===== config.mk =====
export PLATFORM = asap7
export DESIGN_NAME = nb_info_rw_flat
export DESIGN_NICKNAME = d
export VERILOG_FILES = /design/src/rtl/nb_info_rw_if.sv /design/src/rtl/nb_info_rw.sv /design/src/flat_wrapper.sv
export SDC_FILE = /design/constraint.sdc
export NUM_CORES = 1
export LEC_CHECK = 0
export ABC_AREA = 1
export BUFFER_PORTS_ARGS = -buffer_cell BUFx2_ASAP7_75t_R
export CORE_AREA = 1 1 16.7 10.7
export CORNER = TC
export DETAILED_ROUTE_END_ITERATION = 8
export DIE_AREA = 0 0 17.7 11.7
export GPL_ROUTABILITY_DRIVEN = 0
export PLACE_DENSITY = 0.63
export SYNTH_ARGS = -nofsm -noshare
export SYNTH_HDL_FRONTEND = slang
export SYNTH_SLANG_ARGS = --single-unit

===== constraint.sdc =====
# times in ps, capacitances in fF
create_clock -name clk -period 550 [get_ports clk]
set_clock_uncertainty 5 [all_clocks]
set_input_delay 110 -clock clk [delete_from_list [all_inputs] [get_ports clk]]
set_output_delay 110 -clock clk [all_outputs]
set_load 2 [all_outputs]

===== src/rtl/nb_info_rw_if.sv =====
// Bundle of the PU-side handshake and line-RAM bus for the neighbour-info sequencer.
interface nb_info_rw_if #(
  parameter int addr_bits = 6,
  parameter int data_bits = 8
);
  // PU parser / predictor side
  logic                 start;
  logic [addr_bits-1:0] pu_x;
  logic [addr_bits:0]   pu_w;
  logic                 commit;
  logic [data_bits-1:0] cur_info;
  logic                 busy;
  logic                 nb_valid;
  logic [data_bits-1:0] up_info;
  logic [data_bits-1:0] upright_info;
  logic                 upright_avail;
  logic                 done;
  // line RAM side
  logic                 ram_en;
  logic                 ram_we;
  logic [addr_bits-1:0] ram_a;
  logic [addr_bits-1:0] ram_dpra;
  logic [data_bits-1:0] ram_d;
  logic [data_bits-1:0] ram_spo;
  logic [data_bits-1:0] ram_dpo;

  // slave: the sequencer itself
  modport slave (
    input  start, pu_x, pu_w, commit, cur_info, ram_spo, ram_dpo,
    output busy, nb_valid, up_info, upright_info, upright_avail, done,
           ram_en, ram_we, ram_a, ram_dpra, ram_d
  );

  // master: whoever drives PUs and owns the RAM
  modport master (
    output start, pu_x, pu_w, commit, cur_info, ram_spo, ram_dpo,
    input  busy, nb_valid, up_info, upright_info, upright_avail, done,
           ram_en, ram_we, ram_a, ram_dpra, ram_d
  );
endinterface


===== src/rtl/nb_info_rw.sv =====
// Neighbour-info line-RAM sequencer: reads the above and above-right entries for a PU,
// holds them for prediction, then writes the PU's own info over its width on commit.
//
// Handshake: start is a single-cycle request honoured only in IDLE with pu_w != 0;
// commit is a single-cycle request honoured only while nb_valid is high. Requests seen
// in any other state are dropped, never queued. done pulses for exactly one cycle.
module nb_info_rw #(
  parameter int addr_bits = 6,
  parameter int data_bits = 8
) (
  input  logic         clk,
  input  logic         rst,
  nb_info_rw_if.slave  bus,
  output logic [2:0]   dbg_state
);

  localparam logic [addr_bits:0] depth = {1'b1, {addr_bits{1'b0}}};

  typedef enum logic [2:0] {
    s_idle     = 3'd0,
    s_read     = 3'd1,
    s_nb_ready = 3'd2,
    s_write    = 3'd3,
    s_done     = 3'd4
  } state_t;

  state_t state, state_nxt;

  logic [addr_bits-1:0] px;
  logic [addr_bits:0]   pw;
  logic [data_bits-1:0] info;
  logic [addr_bits-1:0] wr_ptr;
  logic [addr_bits:0]   count;
  logic [data_bits-1:0] up_q;
  logic [data_bits-1:0] upright_q;
  logic                 avail_q;

  // Above-right column, kept one bit wider so running off the line is detectable.
  logic [addr_bits:0]   ur_sum;
  logic                 ur_avail;
  logic [addr_bits:0]   space;
  logic [addr_bits:0]   wr_count;

  assign ur_sum   = {1'b0, px} + pw;
  assign ur_avail = (ur_sum < depth);
  // Writes never wrap: clip the run at the end of the line.
  assign space    = depth - {1'b0, px};
  assign wr_count = (pw < space) ? pw : space;

  assign dbg_state = state;

  // State register.
  always_ff @(posedge clk or posedge rst) begin
    if (rst) state <= s_idle;
    else     state <= state_nxt;
  end

  // Next-state logic.
  always_comb begin
    state_nxt = state;
    case (state)
      s_idle:     if (bus.start && (bus.pu_w != '0)) state_nxt = s_read;
      s_read:     state_nxt = s_nb_ready;
      s_nb_ready: if (bus.commit) state_nxt = s_write;
      s_write:    if (count == {{addr_bits{1'b0}}, 1'b1}) state_nxt = s_done;
      s_done:     state_nxt = s_idle;
      default:    state_nxt = s_idle;
    endcase
  end

  // PU parameters, neighbour results and write-run bookkeeping.
  always_ff @(posedge clk or posedge rst) begin
    if (rst) begin
      px        <= '0;
      pw        <= '0;
      info      <= '0;
      wr_ptr    <= '0;
      count     <= '0;
      up_q      <= '0;
      upright_q <= '0;
      avail_q   <= 1'b0;
    end else begin
      case (state)
        s_idle: begin
          if (bus.start && (bus.pu_w != '0)) begin
            px <= bus.pu_x;
            pw <= bus.pu_w;
          end
        end
        s_read: begin
          up_q      <= bus.ram_spo;
          upright_q <= ur_avail ? bus.ram_dpo : '0;
          avail_q   <= ur_avail;
        end
        s_nb_ready: begin
          if (bus.commit) begin
            info   <= bus.cur_info;
            wr_ptr <= px;
            count  <= wr_count;
          end
        end
        s_write: begin
          wr_ptr <= wr_ptr + 1'b1;
          count  <= count - 1'b1;
        end
        default: ;
      endcase
    end
  end

  // Output decode from state; RAM bus is quiet outside READ and WRITE.
  always_comb begin
    bus.busy     = (state != s_idle);
    bus.nb_valid = 1'b0;
    bus.done     = 1'b0;
    bus.ram_en   = 1'b0;
    bus.ram_we   = 1'b0;
    bus.ram_a    = '0;
    bus.ram_dpra = '0;
    bus.ram_d    = '0;
    case (state)
      s_read: begin
        bus.ram_en   = 1'b1;
        bus.ram_a    = px;
        bus.ram_dpra = ur_sum[addr_bits-1:0];
      end
      s_nb_ready: bus.nb_valid = 1'b1;
      s_write: begin
        bus.ram_en   = 1'b1;
        bus.ram_we   = 1'b1;
        bus.ram_dpra = wr_ptr;
        bus.ram_d    = info;
      end
      s_done:  bus.done = 1'b1;
      default: ;
    endcase
  end

  assign bus.up_info       = up_q;
  assign bus.upright_info  = upright_q;
  assign bus.upright_avail = avail_q;

endmodule


===== src/flat_wrapper.sv =====
// flat-port wrapper written by rule: the top's interface ports become plain ports
module nb_info_rw_flat 
#(
  parameter int addr_bits = 6,
  parameter int data_bits = 8
)
  (clk, rst, dbg_state, bus_start, bus_pu_x, bus_pu_w, bus_commit, bus_cur_info, bus_ram_spo, bus_ram_dpo, bus_busy, bus_nb_valid, bus_up_info, bus_upright_info, bus_upright_avail, bus_done, bus_ram_en, bus_ram_we, bus_ram_a, bus_ram_dpra, bus_ram_d);
  nb_info_rw_if #(.addr_bits(addr_bits), .data_bits(data_bits)) bus_i ();
  input  logic clk;
  input  logic rst;
  output logic [2:0] dbg_state;
  input wire logic [$bits(bus_i.start)-1:0] bus_start;
  input wire logic [$bits(bus_i.pu_x)-1:0] bus_pu_x;
  input wire logic [$bits(bus_i.pu_w)-1:0] bus_pu_w;
  input wire logic [$bits(bus_i.commit)-1:0] bus_commit;
  input wire logic [$bits(bus_i.cur_info)-1:0] bus_cur_info;
  input wire logic [$bits(bus_i.ram_spo)-1:0] bus_ram_spo;
  input wire logic [$bits(bus_i.ram_dpo)-1:0] bus_ram_dpo;
  output wire logic [$bits(bus_i.busy)-1:0] bus_busy;
  output wire logic [$bits(bus_i.nb_valid)-1:0] bus_nb_valid;
  output wire logic [$bits(bus_i.up_info)-1:0] bus_up_info;
  output wire logic [$bits(bus_i.upright_info)-1:0] bus_upright_info;
  output wire logic [$bits(bus_i.upright_avail)-1:0] bus_upright_avail;
  output wire logic [$bits(bus_i.done)-1:0] bus_done;
  output wire logic [$bits(bus_i.ram_en)-1:0] bus_ram_en;
  output wire logic [$bits(bus_i.ram_we)-1:0] bus_ram_we;
  output wire logic [$bits(bus_i.ram_a)-1:0] bus_ram_a;
  output wire logic [$bits(bus_i.ram_dpra)-1:0] bus_ram_dpra;
  output wire logic [$bits(bus_i.ram_d)-1:0] bus_ram_d;
  assign bus_i.start = bus_start;
  assign bus_i.pu_x = bus_pu_x;
  assign bus_i.pu_w = bus_pu_w;
  assign bus_i.commit = bus_commit;
  assign bus_i.cur_info = bus_cur_info;
  assign bus_i.ram_spo = bus_ram_spo;
  assign bus_i.ram_dpo = bus_ram_dpo;
  assign bus_busy = bus_i.busy;
  assign bus_nb_valid = bus_i.nb_valid;
  assign bus_up_info = bus_i.up_info;
  assign bus_upright_info = bus_i.upright_info;
  assign bus_upright_avail = bus_i.upright_avail;
  assign bus_done = bus_i.done;
  assign bus_ram_en = bus_i.ram_en;
  assign bus_ram_we = bus_i.ram_we;
  assign bus_ram_a = bus_i.ram_a;
  assign bus_ram_dpra = bus_i.ram_dpra;
  assign bus_ram_d = bus_i.ram_d;
  nb_info_rw #(.addr_bits(addr_bits), .data_bits(data_bits)) u_core (.clk(clk), .rst(rst), .bus(bus_i), .dbg_state(dbg_state));
endmodule

==> results of run 1 <==
## through the flow
step           cells  hold WS [ps]  instance area [µm²]  utilization [%]
2_1_floorplan    443         49.94                53.09                -
3_3_place_gp     576         52.60                59.50            40.21
3_5_place_dp     576         53.35                59.50            40.21
4_1_cts          584         52.08                60.32            40.76
5_1_grt          584         51.25                60.32            40.76
6_report         584         52.17                60.32            40.76
## sequential cells by signal, summed over array words and instances (netlist names)
| name | cells |
|---|---|
| u_core.bus.up_info | 8 |
| u_core.bus.upright_info | 8 |
| u_core.info | 8 |
| u_core.count | 7 |
| u_core.pw | 7 |
| u_core.px | 6 |
| u_core.wr_ptr | 6 |
| u_core.dbg_state | 3 |
| u_core.bus.upright_avail | 1 |
## cell usage in the layout (no fill, tap or decap), types with 3 or more instances in the layout
master	Yosys	layout
BUFx2	18	85
INVx1	62	61
DFFASRHQNx1	54	54
TIEHIx1	1	54
AO21x1	53	53
NOR2x1	51	51
OAI21x1	30	30
AND3x1	21	21
NAND2x1	19	19
XOR2x2	14	14
AOI21x1	14	14
AO32x1	6	6
AND2x2	5	5
AOI22x1	5	5
NAND3x1	5	5
BUFx4	0	5
INVx2	3	4
OA21x2	4	4
OR2x2	4	4
AND4x1	3	3
## per-layer routing
metal	up-vias	GRT usage [%]
M2	2134	18.16
M5	0	1.003
M7	-	0
M6	0	0
M1	1439	-
M4	33	2.675
M3	238	11.25
## how the worst max path moves through the flow
| stage | startpoint | end | slack [ps] | cells past startpoint |
|---|---|---|---|---|
| floorplan | u_core.px[0]$_DFFE_PP0P_ | bus_ram_dpra[4] | 163 | 9 |
| global placement | u_core.px[0]$_DFFE_PP0P_ | bus_ram_dpra[4] | 130 | 9 |
| detailed placement | u_core.px[0]$_DFFE_PP0P_ | bus_ram_dpra[4] | 123 | 9 |
| CTS | u_core.px[0]$_DFFE_PP0P_ | bus_ram_dpra[4] | 51 | 9 |
| global route | u_core.px[0]$_DFFE_PP0P_ | bus_ram_dpra[4] | 41 | 9 |
| finish | u_core.px[0]$_DFFE_PP0P_ | bus_ram_dpra[4] | 53 | 9 |
## area by class of cell
cell class | instances | area (µm²) | share of cell area (%)
clock buffer | 5 | 0.5103 | 0.8460
clock inverter | 3 | 0.3062 | 0.5076
inverter | 65 | 2.901 | 4.810
multi-input combinational | 246 | 25.35 | 42.04
sequential | 54 | 20.47 | 33.94
tap | 70 | 2.041 | 3.384
tie | 54 | 2.362 | 3.916
timing repair buffer | 87 | 6.371 | 10.56
## report_power, final
part / internal (mW) / switching, mW / leakage (nW)
logic: 0.252 / 0.318 / 27.9
clock network: 0.0201 / 0.0411 / 0.981
registers: 0.198 / 0.0722 / 9.24
## logic make-up (layout without fill, tap and decap cells)
group | count (synthesis) | in the layout | share of synthesized area (%)
DFF | 54 | 54 | 40.32
and+or+nand+nor | 114 | 114 | 20.82
other | 1 | 54 | 0.08616
AOI/OAI and AO/OA | 114 | 114 | 23.41
adders and majority gates | 2 | 2 | 0.6605
xor gates and xnor gates | 16 | 16 | 5.055
buffers and inverters | 89 | 160 | 9.650
==> run_results.csv, run 1 <==
group,metric,value,unit
synthesis,yosysMostFrequentCell,"INVx1",
clocking,ctsHoldBuffers,0,
detailed_routing,ant_nets,0,
synthesis,synthTopCellsByCount,"INVx1, DFFASRHQNx1, AO21x1, NOR2x1, OAI21x1",
status,outcome,"finished clean",
synthesis,synth_warnings,1,
cells_and_area,syn2layout_area_growth,18.81,%
clocking,htree_num_levels,2,
global_route,gr-usage-all-layers,6.725,%
detailed_routing,dr.pass1.iters,3,
setup_path,rr_worst_depth,10,
setup_path,cp_cell_sequence,"OR2x2 -> INVx1 -> FAx1 -> INVx1 -> NAND2x1 -> AOI21x1 -> XOR2x2 -> AO32x1 -> BUFx2",
floorplan,core-area,148.0,µm²
detailed_routing,drcViolationCount,0,
timing,fmax,2010,MHz
setup_path,critPathArrivalTime,382,ps
setup_path,critPathLaunchType,"register",
clocking,cts_buffer_depth,2,
setup_path,endpoint_kind,"output pin",
detailed_routing,topRoutingLayerUsed,"M5",
setup_path,slowest_stage,"DFFASRHQNx1",
min_path,min_path_cells,1,
detailed_routing,routed_wl,1146,µm
synthesis,syn_area_per_cell,0.1302,µm²
detailed_routing,wl_m3,465,µm
timing,worst_pin_slew,248.4,ps
global_route,gr-total-overflow,0,
floorplan,die_y,11.70,µm
power_and_ir_drop,power_leakage,38.13,nW
setup_path,rr_endpoint,"u_core.bus.upright_info[4]$_DFFE_PP0P_",
cells_and_area,nNetsFinal,555,
setup_path,r2r_setup_slack,134,ps
clocking,cts_buffers,5,
clocking,clkLatencyLatePin,62,ps
cells_and_area,antennaDiodeCount,0,
power_and_ir_drop,ir_drop,4.596,mV
timing,setup_viol_count_final,0,
synthesis,synth_cells,390,
detailed_routing,vias,3844,
min_path,hp-start,"u_core.bus.upright_avail$_DFFE_PP0P_",
min_path,hold_class,"reg -> reg",
min_path,min_to,"u_core.bus.upright_avail$_DFFE_PP0P_",
clocking,postCtsSetupBuffers,0,
place,dp_hpwl,894.7,µm
setup_path,cp_top_family,"flip-flops",
setup_path,cpMostUsedCell,"INVx1",
setup_path,r2r-start,"u_core.px[0]$_DFFE_PP0P_",
floorplan,initial_core_util,34.31,%
synthesis,ys.flop_type,"DFFASRHQNx1",
place,numPortBuffers,85,
global_route,grt_max_degree,55,
cells_and_area,n_fill_cell,742,
synthesis,synth_seq_cells,54,
timing,min_period_over_period,90.45,%
detailed_routing,first_iter_violations,122,
clocking,cts_tree,"done",
timing,timing.final.ws_setup,52.53,ps
detailed_routing,avgRoutedWirePerCell,1.962,µm
flow_run,drv_cap,0,
timing,setup_tns,0,ps
timing,slew_headroom,22.37,%
power_and_ir_drop,power.total,0.9011,mW
detailed_routing,wl_m4,118,µm
timing,hold_viol_final,0,
power_and_ir_drop,pwr_density_cell,14940,nW/µm²
global_route,grt_pass1_wl,1793,µm
floorplan,rows,35,
setup_path,crit_type,"reg -> out",
synthesis,syn_area,50.77,µm²
floorplan,dieArea,207.1,µm²
detailed_routing,wl_m2,535,µm
timing,slew_viol_final,0,
clocking,postCtsResizedCells,0,
cells_and_area,layout-drive-gt1-share,25.68,%
clocking,root_buffer,"BUFx4",
global_route,grt_pass1_vias,3429,
setup_path,cp.required,435,ps
synthesis,yosysTopAreaCell,"DFFASRHQNx1",
floorplan,ioPinCount,86,
clocking,clk_pin_slew,34,ps
timing,rsz0062_at_grt,"false",
setup_path,slowest_delay,91,ps
setup_path,crit_buf_inv,3,
synthesis,synth_area_leaders,"DFFASRHQNx1, AO21x1, NOR2x1",
synthesis,yosysSeqAreaShare,40.32,%
timing,timing.final.crit_period,497.5,ps
synthesis,yosys.area.top_type_share,40.32,%
synthesis,synth.distinct_cells,30,
clocking,clock-sinks,54,
synthesis,ys_async_sr_fraction,100.0,%
place,dpl_worst_slack,123.3,ps
setup_path,crit_fanout,7,
floorplan,die_w,17.70,µm
detailed_routing,avgViaCountPerCell,6.582,
(Power assumes the default switching activity.)
==> run 2: changes to the inputs <==
--- a/config.mk
+++ b/config.mk
@@ -5,12 +5,11 @@
 export SDC_FILE = /design/constraint.sdc
 export NUM_CORES = 1
 export LEC_CHECK = 0
-export ABC_AREA = 1
 export BUFFER_PORTS_ARGS = -buffer_cell BUFx2_ASAP7_75t_R
-export CORE_AREA = 1 1 16.7 10.7
+export CORE_AREA = 1 1 16.8 10.7
 export CORNER = TC
 export DETAILED_ROUTE_END_ITERATION = 8
-export DIE_AREA = 0 0 17.7 11.7
+export DIE_AREA = 0 0 17.8 11.7
 export GPL_ROUTABILITY_DRIVEN = 0
 export PLACE_DENSITY = 0.63
 export SYNTH_ARGS = -nofsm -noshare
==> run 2 against run 1 <==
Compared with the run above:
- area after synthesis grew 1.1%
- sequential power fell by 10%
- sequential share of layout area down 0.090 points
- global-route usage is 0.21 points lower
- core utilization decreased by 0.17 points
- setup slack improved by 25 ps
- critical endpoint is now bus_ram_dpra[5]
==> run_results.csv, run 2 <==
group,metric,value,unit
synthesis,syn_area,51.35,µm²
synthesis,yosysMostFrequentCell,"DFFASRHQNx1",
power_and_ir_drop,power_leakage,42.94,nW
power_and_ir_drop,power.total,0.7429,mW
detailed_routing,wl_m3,459,µm
clocking,cts_buffers,5,
setup_path,r2r_setup_slack,174,ps
timing,setup_viol_count_final,0,
setup_path,crit_fanout,11,
synthesis,yosysTopAreaCell,"DFFASRHQNx1",
power_and_ir_drop,pwr_density_cell,12280,nW/µm²
cells_and_area,antennaDiodeCount,0,
clocking,root_buffer,"BUFx4",
setup_path,r2r-start,"u_core.dbg_state[1]$_DFFE_PP0P_",
synthesis,ys.flop_type,"DFFASRHQNx1",
detailed_routing,routed_wl,1134,µm
setup_path,crit_start,"u_core.px[4]$_DFFE_PP0P_",
setup_path,cp_cell_sequence,"AND2x2 -> OR5x1 -> AND4x1 -> XOR2x2 -> OA21x2 -> BUFx2",
floorplan,core-area,149.0,µm²
detailed_routing,avgViaCountPerCell,6.837,
timing,rsz0062_at_grt,"false",
detailed_routing,wl_m2,524,µm
floorplan,rows,35,
global_route,gr-total-overflow,0,
floorplan,ioPinCount,86,
detailed_routing,vias,3808,
timing,timing.final.ws_setup,77.98,ps
detailed_routing,dr.pass1.iters,4,
setup_path,cp.required,435,ps
detailed_routing,wl_m4,116,µm
status,outcome,"finished clean",
clocking,htree_num_levels,2,
global_route,grt_pass1_vias,3539,
setup_path,slowest_stage,"DFFASRHQNx1",
detailed_routing,first_iter_violations,103,
timing,timing.final.crit_period,472.0,ps
detailed_routing,ant_nets,0,
setup_path,critPathLaunchType,"register",
cells_and_area,final_area,60.48,µm²
detailed_routing,avgRoutedWirePerCell,2.036,µm
setup_path,endpoint_kind,"output pin",
cells_and_area,final_common_cell,"BUFx2",
setup_path,rr_endpoint,"u_core.count[3]$_DFFE_PP0P_",
cells_and_area,nNetsFinal,528,
clocking,postCtsResizedCells,0,
cells_and_area,n_fill_cell,740,
synthesis,synthTopCellsByCount,"DFFASRHQNx1, OA21x2, INVx1, NAND2x1, AND2x2",
global_route,grt_pass1_wl,1756,µm
synthesis,synth_cells,364,
timing,slew_headroom,23.65,%
clocking,ctsHoldBuffers,0,
timing,min_period_over_period,85.82,%
timing,fmax,2119,MHz
synthesis,yosys.area.top_type_share,39.86,%
clocking,clkLatencyLatePin,61,ps
place,placed_area,59.72,µm²
cells_and_area,layout-drive-gt1-share,44.56,%
setup_path,critPathArrivalTime,357,ps
synthesis,synth_area_leaders,"DFFASRHQNx1, OA21x2, NAND2x1",
place,numPortBuffers,85,
floorplan,dieArea,208.3,µm²
setup_path,rr_worst_depth,5,
timing,hold_viol_final,0,
floorplan,die_w,17.80,µm
clocking,postCtsSetupBuffers,0,
synthesis,ys_async_sr_fraction,100.0,%
min_path,hold_class,"in -> reg",
synthesis,synth_seq_cells,54,
flow_run,drv_cap,0,
clocking,clk_pin_slew,32,ps
timing,worst_pin_slew,244.3,ps
global_route,gr-usage-all-layers,6.518,%
clocking,cts_tree,"done",
synthesis,yosysSeqAreaShare,39.86,%
floorplan,initial_core_util,34.46,%
timing,slew_viol_final,0,
synthesis,synth_warnings,1,
place,dpl_worst_slack,151.9,ps
setup_path,critPathCapture,"bus_ram_dpra[5]",
setup_path,slowest_delay,104,ps
synthesis,synth.distinct_cells,43,
clocking,clock-sinks,54,
detailed_routing,drcViolationCount,0,
timing,setup_tns,0,ps
cells_and_area,final_cell_mix,"BUFx2, DFFASRHQNx1, TIEHIx1",
setup_path,crit_type,"reg -> out",
cells_and_area,syn2layout_area_growth,17.77,%
power_and_ir_drop,ir_drop,3.088,mV
floorplan,die_y,11.70,µm
synthesis,syn_area_per_cell,0.1411,µm²
global_route,grt_max_degree,55,
place,dp_hpwl,847.1,µm
clocking,cts_buffer_depth,2,
==> run 2: worst max-delay path, delay by kind of cell (launching register included) <==
kind / cells / cell delay (ps)
compound gates: 1 / 22
flops: 1 / 104
buf+inv: 1 / 21
xor+xnor: 1 / 35
simple gates: 3 / 112
==> run 2: per-layer routing <==
| metal | track usage (%) | vias to the layer above | share of wire (%) |
|---|---|---|---|
| M5 | 1.493 | 0 | 3.0 |
| M1 | - | 1416 | - |
| M7 | 0 | - | 0 |
| M4 | 2.359 | 42 | 10 |
| M2 | 17.52 | 2102 | 46 |
| M6 | 0 | 0 | 0 |
| M3 | 10.80 | 248 | 40 |
==> run 2: kinds of logic after synthesis <==
| logic type | synth area share [%] |
|---|---|
| AND/OR/NAND/NOR | 20.07 |
| AO/OA/AOI/OAI | 25.41 |
| buffers and inverters | 8.319 |
| flip-flops | 39.86 |
| XOR/XNOR | 5.338 |
| adder cells (fa/ha/maj) | 0.9086 |
| other | 0.08518 |
==> run 2: how the worst min path moves through the flow <==
stage,from,to,slack (ps),depth (start not counted)
4_1_cts,bus_ram_dpo[5],u_core.bus.upright_info[5]$_DFFE_PP0P_,55,2
5_1_grt,bus_ram_dpo[3],u_core.bus.upright_info[3]$_DFFE_PP0P_,51,2
6_report,bus_ram_dpo[3],u_core.bus.upright_info[3]$_DFFE_PP0P_,57,2
2_1_floorplan,u_core.wr_ptr[4]$_DFFE_PP0P_,u_core.wr_ptr[4]$_DFFE_PP0P_,58,1
3_5_place_dp,u_core.wr_ptr[4]$_DFFE_PP0P_,u_core.wr_ptr[4]$_DFFE_PP0P_,63,1
3_3_place_gp,u_core.wr_ptr[4]$_DFFE_PP0P_,u_core.wr_ptr[4]$_DFFE_PP0P_,63,1
==> run 2: where the power goes <==
part | switching [mW] | total [mW] | internal (mW)
combinational | 0.210 | 0.441 | 0.231
sequential | 0.0577 | 0.243 | 0.186
clock | 0.0396 | 0.0588 | 0.0192
total | 0.307 | 0.743 | 0.436
==> run 2: area by class of cell <==
type / count / area, µm² / share of cell area, %
Tie cell: 54 / 2.362 / 3.905
Timing Repair Buffer: 87 / 6.371 / 10.54
Sequential cell: 54 / 20.47 / 33.85
Tap cell: 70 / 2.041 / 3.375
Inverter: 41 / 1.910 / 3.158
Clock inverter: 3 / 0.2479 / 0.4098
Clock buffer: 5 / 0.5103 / 0.8438
Multi-Input combinational cell: 243 / 26.56 / 43.92
==> run 2: per-stage QoR <==
stage | utilization [%] | hold WS [ps] | cells
2_1_floorplan | - | 58.22 | 417
3_3_place_gp | 40.08 | 63.27 | 549
3_5_place_dp | 40.08 | 63.48 | 549
4_1_cts | 40.59 | 55.45 | 557
5_1_grt | 40.59 | 50.68 | 557
6_report | 40.59 | 56.86 | 557
==> run 3: changes to the inputs <==
--- a/config.mk
+++ b/config.mk
@@ -11,6 +11,7 @@
 export DETAILED_ROUTE_END_ITERATION = 8
 export DIE_AREA = 0 0 17.8 11.7
 export GPL_ROUTABILITY_DRIVEN = 0
+export MAX_ROUTING_LAYER = M5
 export PLACE_DENSITY = 0.63
 export SYNTH_ARGS = -nofsm -noshare
 export SYNTH_HDL_FRONTEND = slang
==> run 3 against run 2 <==
Compared with the run above:
- sequential cell count stayed put
- final cell count stayed put
- via count is 0.63% lower
- non-clock buffer count stayed put
- critical path type unchanged
- critical endpoint is now bus_ram_dpra[4]
==> run_results.csv, run 3 (synthesis results as in run 2) <==
group,metric,value,unit
clocking,root_buffer,"BUFx4",
setup_path,critPathArrivalTime,359,ps
detailed_routing,vias,3784,
clocking,cts_tree,"done",
timing,timing.final.crit_period,474.3,ps
setup_path,rr_worst_depth,5,
clocking,htree_num_levels,2,
detailed_routing,avgRoutedWirePerCell,2.041,µm
floorplan,rows,35,
power_and_ir_drop,ir_drop,2.959,mV
floorplan,core-area,149.0,µm²
timing,rsz0062_at_grt,"false",
cells_and_area,antennaDiodeCount,0,
global_route,grt_pass1_wl,1759,µm
detailed_routing,first_iter_violations,75,
setup_path,rr_endpoint,"u_core.count[3]$_DFFE_PP0P_",
floorplan,die_w,17.80,µm
cells_and_area,nNetsFinal,528,
timing,fmax,2108,MHz
setup_path,cp.required,435,ps
cells_and_area,final_area,60.54,µm²
cells_and_area,n_fill_cell,784,
timing,worst_pin_slew,241.5,ps
floorplan,initial_core_util,34.46,%
setup_path,crit_type,"reg -> out",
setup_path,crit_fanout,21,
setup_path,endpoint_kind,"output pin",
setup_path,r2r-start,"u_core.dbg_state[1]$_DFFE_PP0P_",
place,dp_hpwl,857.8,µm
detailed_routing,dr.pass1.iters,4,
place,dpl_worst_slack,148.9,ps
setup_path,critPathCapture,"bus_ram_dpra[4]",
cells_and_area,final_cell_mix,"BUFx2, DFFASRHQNx1, TIEHIx1",
place,placed_area,59.72,µm²
detailed_routing,drcViolationCount,0,
timing,hold_slack,54.87,ps
detailed_routing,ant_nets,0,
timing,min_period_over_period,86.23,%
global_route,gr-total-overflow,0,
setup_path,critPathLaunchType,"register",
timing,hold_viol_final,0,
timing,timing.final.ws_setup,75.72,ps
cells_and_area,final_common_cell,"BUFx2",
cells_and_area,syn2layout_area_growth,17.89,%
setup_path,r2r_setup_slack,174,ps
power_and_ir_drop,power_leakage,43.04,nW
detailed_routing,routed_wl,1137,µm
clocking,clkLatencyLatePin,62,ps
floorplan,ioPinCount,86,
place,numPortBuffers,85,
timing,slew_headroom,24.54,%
setup_path,crit_start,"u_core.dbg_state[1]$_DFFE_PP0P_",
global_route,gr-usage-all-layers,8.553,%
clocking,ctsHoldBuffers,0,
global_route,grt_max_degree,55,
clocking,clk_pin_slew,34,ps
clocking,cts_buffers,5,
status,outcome,"finished clean",
cells_and_area,layout-drive-gt1-share,44.56,%
global_route,grt_pass1_vias,3418,
timing,slew_viol_final,0,
timing,setup_viol_count_final,0,
flow_run,drv_cap,0,
clocking,clock-sinks,54,
min_path,hold_class,"in -> reg",
floorplan,dieArea,208.3,µm²
clocking,postCtsSetupBuffers,0,
timing,setup_tns,0,ps
detailed_routing,avgViaCountPerCell,6.794,
clocking,postCtsResizedCells,0,
clocking,cts_buffer_depth,2,
power_and_ir_drop,pwr_density_cell,12320,nW/µm²
floorplan,die_y,11.70,µm
-- run 3: cell types whose count changed in the layout (fill, tap and decap cells not counted) --
cell | before | now
INVx4 | 3 | 2
INVx3 | 2 | 1
INVx6 | 0 | 1
INVx5 | 0 | 1
-- run 3: worst max-delay path, stage by stage (launching register included) --
cell         delay [ps]
DFFASRHQNx1          96
INVx3                39
OR3x1                92
OAI22x1              37
BUFx2                30
-- run 3: how the worst min path moves through the flow --
stage,cells after the start,from,slack [ps],endpoint
after floorplan,1,u_core.wr_ptr[4]$_DFFE_PP0P_,58,u_core.wr_ptr[4]$_DFFE_PP0P_
final,2,bus_ram_dpo[5],55,u_core.bus.upright_info[5]$_DFFE_PP0P_
after global routing,2,bus_ram_dpo[5],51,u_core.bus.upright_info[5]$_DFFE_PP0P_
after global placement,1,u_core.wr_ptr[4]$_DFFE_PP0P_,64,u_core.wr_ptr[4]$_DFFE_PP0P_
after detailed placement,1,u_core.wr_ptr[4]$_DFFE_PP0P_,64,u_core.wr_ptr[4]$_DFFE_PP0P_
after CTS,2,bus_ram_dpo[5],53,u_core.bus.upright_info[5]$_DFFE_PP0P_
-- run 3: metrics by stage --
| stage | std cells | power, mW | utilization [%] |
|---|---|---|---|
| global placement | 549 | 0.6864 | 40.08 |
| detailed placement | 549 | 0.6879 | 40.08 |
| global route | 557 | 0.7779 | 40.63 |
| finish | 557 | 0.7458 | 40.63 |
| CTS | 557 | 0.7502 | 40.63 |
| floorplan | 417 | 0.6127 | - |
-- run 3: cell type report --
class                      count  area [µm²]  area share (%)
multi-input combinational    243       26.56           43.88
tap                           70       2.041           3.372
inverter                      41       1.910           3.155
tie                           54       2.362           3.902
clock buffer                   5      0.5103          0.8430
sequential                    54       20.47           33.81
clock inverter                 3      0.3062          0.5058
timing repair buffer          87       6.371           10.53
-- run 3: power by group --
part / internal, mW / total (mW) / leakage (nW) / switching, mW
clock network: 0.0201 / 0.0626 / 0.981 / 0.0425
logic: 0.231 / 0.441 / 32.3 / 0.210
registers: 0.185 / 0.242 / 9.77 / 0.0570
-- run 3: routing by layer --
| layer | share of wire, % | global-route usage [%] | routed length, µm |
|---|---|---|---|
| M7 | 0 | - | 0 |
| M5 | 3.1 | 1.493 | 35 |
| M2 | 47 | 18.15 | 539 |
| M4 | 10 | 2.434 | 115 |
| M3 | 39 | 10.40 | 447 |
| M6 | 0 | - | 0 |
